<file path="config.mk">
export PLATFORM = ihp-sg13g2
export DESIGN_NAME = decode_output_arbiter_flat
export DESIGN_NICKNAME = d
export VERILOG_FILES = /design/src/rtl/decode_output_arbiter_pkg.sv /design/src/rtl/decode_output_arbiter_if.sv /design/src/rtl/decode_holding_queue.sv /design/src/rtl/decode_output_arbiter.sv /design/src/flat_wrapper.sv
export SDC_FILE = /design/constraint.sdc
export NUM_CORES = 2
export LEC_CHECK = 0
export BUFFER_PORTS_ARGS = -buffer_cell sg13g2_buf_1
export CORE_MARGIN = 20
export CORE_UTILIZATION = 58
export DETAILED_ROUTE_END_ITERATION = 8
export GPL_ROUTABILITY_DRIVEN = 0
export GPL_TIMING_DRIVEN = 0
export PLACE_DENSITY = 0.82
export SYNTH_ARGS = -nofsm -noshare
export SYNTH_HDL_FRONTEND = slang
export SYNTH_SLANG_ARGS = --single-unit
</file>
<file path="constraint.sdc">
create_clock -name clock_i -period 2.35 [get_ports clock_i]
set_input_delay 0.47 -clock clock_i [delete_from_list [all_inputs] [get_ports clock_i]]
set_output_delay 0.47 -clock clock_i [all_outputs]
set_load 0.02 [all_outputs]
</file>
<file path="src/rtl/decode_output_arbiter_pkg.sv">
// rtl/decode_output_arbiter_pkg.sv - shared decode bundle layout, IDs and arbiter sizing
package decode_output_arbiter_pkg;
  localparam int NUM_SOURCES   = 4;
  localparam int PAYLOAD_WIDTH = 221;
  localparam int QUEUE_DEPTH   = 2;
  localparam int SRC_ID_WIDTH  = $clog2(NUM_SOURCES);

  // Field offsets inside the flattened decoder bundle, LSB first.
  localparam int OPCODE_OFF = 0;    localparam int OPCODE_W = 12;
  localparam int ADDR_OFF   = 12;   localparam int ADDR_W   = 64;
  localparam int FU_OFF     = 76;   localparam int FU_W     = 3;
  localparam int MAJ_OFF    = 79;   localparam int MAJ_W    = 64;
  localparam int MIN_OFF    = 143;  localparam int MIN_W    = 7;
  localparam int IS64_OFF   = 150;
  localparam int PID_OFF    = 151;  localparam int PID_W    = 20;
  localparam int TID_OFF    = 171;  localparam int TID_W    = 16;
  localparam int OP1RW_OFF  = 187;  localparam int OP2RW_OFF = 189;
  localparam int FLAGS_OFF  = 191;  localparam int FLAGS_W  = 4;
  localparam int BODY_OFF   = 195;  localparam int BODY_W   = 26;

  typedef enum logic [2:0] {
    FU_FX     = 3'd0,
    FU_FP     = 3'd1,
    FU_VX     = 3'd2,
    FU_CR     = 3'd3,
    FU_LS     = 3'd4,
    FU_BRANCH = 3'd6
  } func_unit_e;

  typedef enum logic [1:0] {
    RW_NONE       = 2'd0,
    RW_READ       = 2'd1,
    RW_WRITE      = 2'd2,
    RW_READ_WRITE = 2'd3
  } reg_rw_e;

  function automatic logic [SRC_ID_WIDTH-1:0] rr_next_idx(input logic [SRC_ID_WIDTH-1:0] base,
                                                          input int step);
    int sum;
    sum = int'(base) + step;
    return SRC_ID_WIDTH'(sum % NUM_SOURCES);
  endfunction
endpackage

</file>
<file path="src/rtl/decode_output_arbiter_if.sv">
// rtl/decode_output_arbiter_if.sv - decoder-side and rename-side signals of the output arbiter
interface decode_output_arbiter_if;
  import decode_output_arbiter_pkg::*;

  logic [NUM_SOURCES-1:0]               enable_i;
  logic [NUM_SOURCES*PAYLOAD_WIDTH-1:0] payload_i;
  logic [NUM_SOURCES-1:0]               stall_o;
  logic                                 stall_i;
  logic                                 enable_o;
  logic [PAYLOAD_WIDTH-1:0]             payload_o;
  logic [SRC_ID_WIDTH-1:0]              source_o;
  logic                                 overflow_o;

  modport slave (
    input  enable_i, payload_i, stall_i,
    output stall_o, enable_o, payload_o, source_o, overflow_o
  );

  modport master (
    output enable_i, payload_i, stall_i,
    input  stall_o, enable_o, payload_o, source_o, overflow_o
  );
endinterface

</file>
<file path="src/rtl/decode_holding_queue.sv">
// rtl/decode_holding_queue.sv - 2-entry per-decoder holding FIFO with count and drop flag
module decode_holding_queue
  import decode_output_arbiter_pkg::*;
#(
  parameter int WIDTH = PAYLOAD_WIDTH
) (
  input  logic             clock_i,
  input  logic             reset_i,
  input  logic             i_push,
  input  logic             i_pop,
  input  logic [WIDTH-1:0] i_data,
  output logic [WIDTH-1:0] o_data,
  output logic [1:0]       o_count,
  output logic             o_full,
  output logic             o_empty,
  output logic             o_drop
);
  logic [WIDTH-1:0] r_mem [QUEUE_DEPTH];
  logic             r_wr_ptr;
  logic             r_rd_ptr;
  logic [1:0]       r_count;
  logic             w_do_push;
  logic             w_do_pop;

  assign w_do_pop  = i_pop && (r_count != 2'd0);
  assign o_full    = (r_count == 2'd2);
  assign o_empty   = (r_count == 2'd0);
  // A simultaneous pop frees the slot, so a push onto a full queue survives.
  assign o_drop    = i_push && o_full && !w_do_pop;
  assign w_do_push = i_push && !o_drop;
  assign o_data    = r_mem[r_rd_ptr];
  assign o_count   = r_count;

  always_ff @(posedge clock_i) begin
    if (reset_i) begin
      r_wr_ptr <= 1'b0;
      r_rd_ptr <= 1'b0;
      r_count  <= 2'd0;
    end else begin
      if (w_do_push) begin
        r_mem[r_wr_ptr] <= i_data;
        r_wr_ptr        <= ~r_wr_ptr;
      end
      if (w_do_pop) begin
        r_rd_ptr <= ~r_rd_ptr;
      end
      case ({w_do_push, w_do_pop})
        2'b10:   r_count <= r_count + 2'd1;
        2'b01:   r_count <= r_count - 2'd1;
        default: r_count <= r_count;
      endcase
    end
  end
endmodule

</file>
<file path="src/rtl/decode_output_arbiter.sv">
// rtl/decode_output_arbiter.sv - round-robin merge of decoder outputs into one registered stream
module decode_output_arbiter
  import decode_output_arbiter_pkg::*;
(
  input logic                     clock_i,
  input logic                     reset_i,
  decode_output_arbiter_if.slave  bus
);
  logic [PAYLOAD_WIDTH-1:0] w_head  [NUM_SOURCES];
  logic [1:0]               w_count [NUM_SOURCES];
  logic [NUM_SOURCES-1:0]   w_full;
  logic [NUM_SOURCES-1:0]   w_empty;
  logic [NUM_SOURCES-1:0]   w_drop;
  logic [NUM_SOURCES-1:0]   w_pop;
  logic [NUM_SOURCES-1:0]   w_stall;
  logic                     w_grant_valid;
  logic [SRC_ID_WIDTH-1:0]  w_winner;
  logic [SRC_ID_WIDTH-1:0]  w_cand;

  logic                     r_enable;
  logic [PAYLOAD_WIDTH-1:0] r_payload;
  logic [SRC_ID_WIDTH-1:0]  r_source;
  logic [SRC_ID_WIDTH-1:0]  r_rr;
  logic                     r_overflow;

  for (genvar s = 0; s < NUM_SOURCES; s++) begin : g_queue
    decode_holding_queue #(.WIDTH(PAYLOAD_WIDTH)) u_queue (
      .clock_i (clock_i),
      .reset_i (reset_i),
      .i_push  (bus.enable_i[s]),
      .i_pop   (w_pop[s]),
      .i_data  (bus.payload_i[s*PAYLOAD_WIDTH +: PAYLOAD_WIDTH]),
      .o_data  (w_head[s]),
      .o_count (w_count[s]),
      .o_full  (w_full[s]),
      .o_empty (w_empty[s]),
      .o_drop  (w_drop[s])
    );
  end

  // Search starts one past the last winner, so the last winner has lowest priority.
  always_comb begin
    w_grant_valid = 1'b0;
    w_winner      = '0;
    w_cand        = '0;
    if (!bus.stall_i) begin
      for (int i = 1; i <= NUM_SOURCES; i++) begin
        w_cand = rr_next_idx(r_rr, i);
        if (!w_grant_valid && !w_empty[w_cand]) begin
          w_grant_valid = 1'b1;
          w_winner      = w_cand;
        end
      end
    end
  end

  // count==1 without a grant still stalls: the decoder's registered output may land one more push.
  always_comb begin
    w_pop   = '0;
    w_stall = '0;
    for (int s = 0; s < NUM_SOURCES; s++) begin
      w_pop[s]   = w_grant_valid && (w_winner == SRC_ID_WIDTH'(s));
      w_stall[s] = w_full[s] || ((w_count[s] == 2'd1) && !w_pop[s]);
    end
  end

  always_ff @(posedge clock_i) begin
    if (reset_i) begin
      r_enable   <= 1'b0;
      r_payload  <= '0;
      r_source   <= '0;
      r_rr       <= SRC_ID_WIDTH'(NUM_SOURCES - 1);
      r_overflow <= 1'b0;
    end else begin
      r_overflow <= r_overflow || (|w_drop);
      if (!bus.stall_i) begin
        r_enable <= w_grant_valid;
        if (w_grant_valid) begin
          r_payload <= w_head[w_winner];
          r_source  <= w_winner;
          r_rr      <= w_winner;
        end
      end
    end
  end

  assign bus.stall_o    = w_stall;
  assign bus.enable_o   = r_enable;
  assign bus.payload_o  = r_payload;
  assign bus.source_o   = r_source;
  assign bus.overflow_o = r_overflow;
endmodule
</file>
<file path="src/flat_wrapper.sv">
// flat-port wrapper written by rule: the top's interface ports become plain ports
module decode_output_arbiter_flat import decode_output_arbiter_pkg::*;
  (clock_i, reset_i, bus_enable_i, bus_payload_i, bus_stall_i, bus_stall_o, bus_enable_o, bus_payload_o, bus_source_o, bus_overflow_o);
  decode_output_arbiter_if bus_i ();
  input logic clock_i;
  input logic reset_i;
  input wire logic [$bits(bus_i.enable_i)-1:0] bus_enable_i;
  input wire logic [$bits(bus_i.payload_i)-1:0] bus_payload_i;
  input wire logic [$bits(bus_i.stall_i)-1:0] bus_stall_i;
  output wire logic [$bits(bus_i.stall_o)-1:0] bus_stall_o;
  output wire logic [$bits(bus_i.enable_o)-1:0] bus_enable_o;
  output wire logic [$bits(bus_i.payload_o)-1:0] bus_payload_o;
  output wire logic [$bits(bus_i.source_o)-1:0] bus_source_o;
  output wire logic [$bits(bus_i.overflow_o)-1:0] bus_overflow_o;
  assign bus_i.enable_i = bus_enable_i;
  assign bus_i.payload_i = bus_payload_i;
  assign bus_i.stall_i = bus_stall_i;
  assign bus_stall_o = bus_i.stall_o;
  assign bus_enable_o = bus_i.enable_o;
  assign bus_payload_o = bus_i.payload_o;
  assign bus_source_o = bus_i.source_o;
  assign bus_overflow_o = bus_i.overflow_o;
  decode_output_arbiter u_core (.clock_i(clock_i), .reset_i(reset_i), .bus(bus_i));
endmodule
</file>
==> results.sh <==
export IMPL_power_density_nw_per_um2=691
export IMPL_die_area_um2=338000
export IMPL_crit_family="buffers and inverters"
export IMPL_failed_checks="max-fanout violations"
export IMPL_grt_max_degree=17
export IMPL_finalCritPeriodShare=0.971
export IMPL_fin_ws_ns=0.0692
export IMPL_syn_area_um2=170000
export IMPL_regArea_um2=98700
export IMPL_die_h_um=581
export IMPL_grt_use_total=0.169
export IMPL_placed_area_um2=196000
export IMPL_yosysMostFrequentCell="mux2_1"
export IMPL_ant_nets=0
export IMPL_antenna_found_initial=66
export IMPL_arrival_ns=1.81
export IMPL_num_rows=142
export IMPL_yosys_area_share_simple=0.0379
export IMPL_p_switching_mw=37.9
export IMPL_worstSkewPairLatency_ns=0.45
export IMPL_crit_chain="buf_8 -> or2_1 -> a221oi_1 -> o21ai_1 -> buf_4 -> nor2b_2 -> buf_8 -> buf_16 -> o21ai_1 -> buf_4"
export IMPL_clk_pin_slew_ns=0.02
export IMPL_max_freq_mhz=438
export IMPL_fin_nets=11939
export IMPL_synth_cell_type_count=34
export IMPL_holdCritPathClass="input pin to register"
export IMPL_ys_seq_elements=2015
export IMPL_min_period_ns=2.28
export IMPL_tightest_slew_ns=0.870
export IMPL_area_growth_pct=25.0
export IMPL_cp_start_kind="register"
export IMPL_synthTopCellsByCount="mux2_1 (2321), dfrbpq_1 (2015), o21ai_1 (565)"
export IMPL_drt_initial_drc_count=5112
export IMPL_core_um2=290000
export IMPL_ioPinCount=1120
export IMPL_ys_flop_type="dfrbpq_1"
export IMPL_dr_total_vias=69434
export IMPL_end_kind="primary output"
export IMPL_rsz0062_at_grt="true"
export IMPL_power_frac_comb=0.273
export IMPL_cp_max_fo=6
export IMPL_report_final_slew_viol_count=0
export IMPL_avgSynthCellArea_um2=24.1
export IMPL_grt_ovfl_total=0
export IMPL_slowest_stage="a221oi_1"
export IMPL_status="complete, but fails checks"
export IMPL_num_tap_cells=0
export IMPL_hold_viol_final=0
export IMPL_first_pass_iters=5
export IMPL_required_ns=1.88
export IMPL_fill_cells=11417
export IMPL_cts_sink_count=2015
export IMPL_cts_buffers=333
export IMPL_cts_tree="built"
export IMPL_synth_top_area_frac=0.581
export IMPL_yosysSeqAreaShare=0.581
export IMPL_grt_pass1_vias=70495
export IMPL_root_buffer="buf_16"
export IMPL_irDropWorstVdd_mv=22.4
export IMPL_setup_viol=0
export IMPL_critPathBufInv=5
export IMPL_final_area_um2=212000
export IMPL_max_slew_margin=0.653
export IMPL_wl_um=461000
export IMPL_cts_hold_buf=0
export IMPL_finalSetupTns_ns=0
export IMPL_sw_frac_of_total=0.258
export IMPL_yosys_top_cells_area="dfrbpq_1 (58%), mux2_1 (25%), o21ai_1 (3.0%), a21oi_1 (3.0%), buf_16 (1.9%)"
export IMPL_max_stage_delay_ns=0.21
export IMPL_start_util=0.585
export IMPL_drive_gt1_frac=0.0709
export IMPL_internal_power_mw=109
export IMPL_fin_skew_ns=0.0162
export IMPL_htree_num_levels=6
export IMPL_wl_per_cell_um=41.6
export IMPL_synth_comb_area_leader="multiplexers"
export IMPL_die_x_um=581
export IMPL_grt_pass1_wl_um=635000
export IMPL_vias_per_cell=6.27
export IMPL_pwr_share_clk=0.215
export IMPL_cts_buffer_depth=4
export IMPL_yosysTopAreaCell="dfrbpq_1"
export IMPL_synthCells=7063
export IMPL_drc=0
export IMPL_drv_fanout=5
export IMPL_leakagePower_nw=6660
export IMPL_max_cap_viol_count=0
export IMPL_synth_compound_area_frac=0.0779
export IMPL_yosys_warnings=1
export IMPL_multi_input_area_um2=62000
export IMPL_place_hpwl_um=371000
export IMPL_seq_power_share=0.512
export IMPL_path_class="register to primary output"
export IMPL_synth_xor_area_frac=0.00103
export IMPL_portBuffers=1113
export IMPL_pre_cts_slack_ns=-0.856
export IMPL_synthMuxAreaShare=0.248
## cell type report
type | instances | area share
antenna | 28 | 0.000717
buffer | 574 | 0.0430
clock buffer | 337 | 0.0720
clock inverter | 1 | 0.0000256
inverter | 10 | 0.000256
multi-input combinational | 4452 | 0.292
sequential | 2015 | 0.465
tie | 2015 | 0.0688
timing repair buffer | 1647 | 0.0586
## worst register-to-register path, stage by stage, from the launching register on
cell      delay [ns]
dfrbpq_1        0.18
buf_8           0.08
or2_1           0.12
a221oi_1        0.21
o21ai_1         0.15
buf_4           0.13
nor2b_2         0.10
buf_8           0.08
o21ai_1         0.20
nand3b_1        0.14
buf_8           0.12
buf_16          0.10
buf_8           0.09
buf_1           0.23
mux2_1          0.23
## worst paths after layout
path | start | to | slack, ns | depth (start not counted)
setup / recovery | u_core.g_queue[1].u_queue.o_count[1] | bus_stall_o[3] | 0.07 | 10
hold / removal | bus_payload_i[357] | u_core.g_queue[1].u_queue.r_mem[1][136] | 0.22 | 2
setup reg to reg | u_core.g_queue[1].u_queue.o_count[1] | u_core.g_queue[3].u_queue.r_mem[0][215] | 0.07 | 14
hold reg to reg | u_core.g_queue[3].u_queue.r_wr_ptr | u_core.g_queue[3].u_queue.r_wr_ptr | 0.30 | 2
## kinds of logic (layout without fill, tap and decap cells)
logic type	Yosys count	count (layout)
AO/OA/AOI/OAI	1363	1363
XOR/XNOR	12	12
buffers and inverters	595	2569
flip-flops	2015	2015
multiplexers	2321	2321
other	1	2043
AND/OR/NAND/NOR	756	756
## routing by layer
metal	vias up	global-route usage	wire length, µm
Metal1	32976	-	-
Metal2	33373	0.399	225000
Metal3	2964	0.271	204000
Metal4	121	0.0195	30400
Metal5	-	0.000209	996
## sequential cells by signal (all words and copies together) (netlist names), named ones only
register and cells:
u_core.g_queue.u_queue.r_mem 1768, u_core.bus.payload_o 221, u_core.g_queue.u_queue.o_count 8, u_core.g_queue.u_queue.r_rd_ptr 4, u_core.g_queue.u_queue.r_wr_ptr 4, u_core.bus.source_o 2, u_core.r_rr 2, u_core.bus.enable_o 1
u_core.bus.overflow_o 1
## power groups by stage
stage | Sequential [mW] | Clock [mW] | Combinational [mW]
after floorplan | 73.8 | 0 | 24.7
after global placement | 74.2 | 0 | 35.4
after detailed placement | 75.2 | 0 | 38.0
after CTS | 74.9 | 31.3 | 39.1
after global routing | 76.1 | 32.5 | 42.7
final | 75.2 | 31.5 | 40.0
## cells in the final DEF, fill, tap and decap left out, types with 3 or more instances in the layout
cell,instances
and2_1,5
buf_1,1797
or3_1,3
dfrbpq_1,2011
a21oi_2,3
nor2_2,6
buf_16,411
or2_1,112
nor2_1,137
a221oi_1,119
nand2b_1,3
mux2_1,2321
nor4_1,3
nor3_2,3
nand2_1,125
dfrbpq_2,4
buf_8,112
tiehi,2015
buf_2,168
nor2b_1,339
o21ai_1,565
nor3_1,4
a21o_1,6
xnor2_1,11
antennanp,28
nand3b_1,3
a22oi_1,109
inv_1,11
a21oi_1,561
nand3_1,5
buf_4,70
## what timing repair did
action | CTS | global route
resized for setup | 87 | 131
hold endpoints to repair | 0 | 0
setup buffers | 45 | 9
pin swaps | 10 | 12
endpoints found under the setup margin | 1531 | 940
## stage by stage
| step | hold slack [ns] | util | cells | power, mW |
|---|---|---|---|---|
| 6_report | 0.222 | 0.732 | 11079 | 147 |
| 5_1_grt | 0.0720 | 0.731 | 11068 | 151 |
| 4_1_cts | 0.0649 | 0.730 | 11056 | 145 |
| 3_5_place_dp | 0.287 | 0.675 | 10680 | 113 |
| 3_3_place_gp | 0.280 | 0.663 | 10190 | 110 |
| 2_1_floorplan | 0.270 | - | 9077 | 98.5 |
No activity file was read; power rests on OpenSTA's default activity.
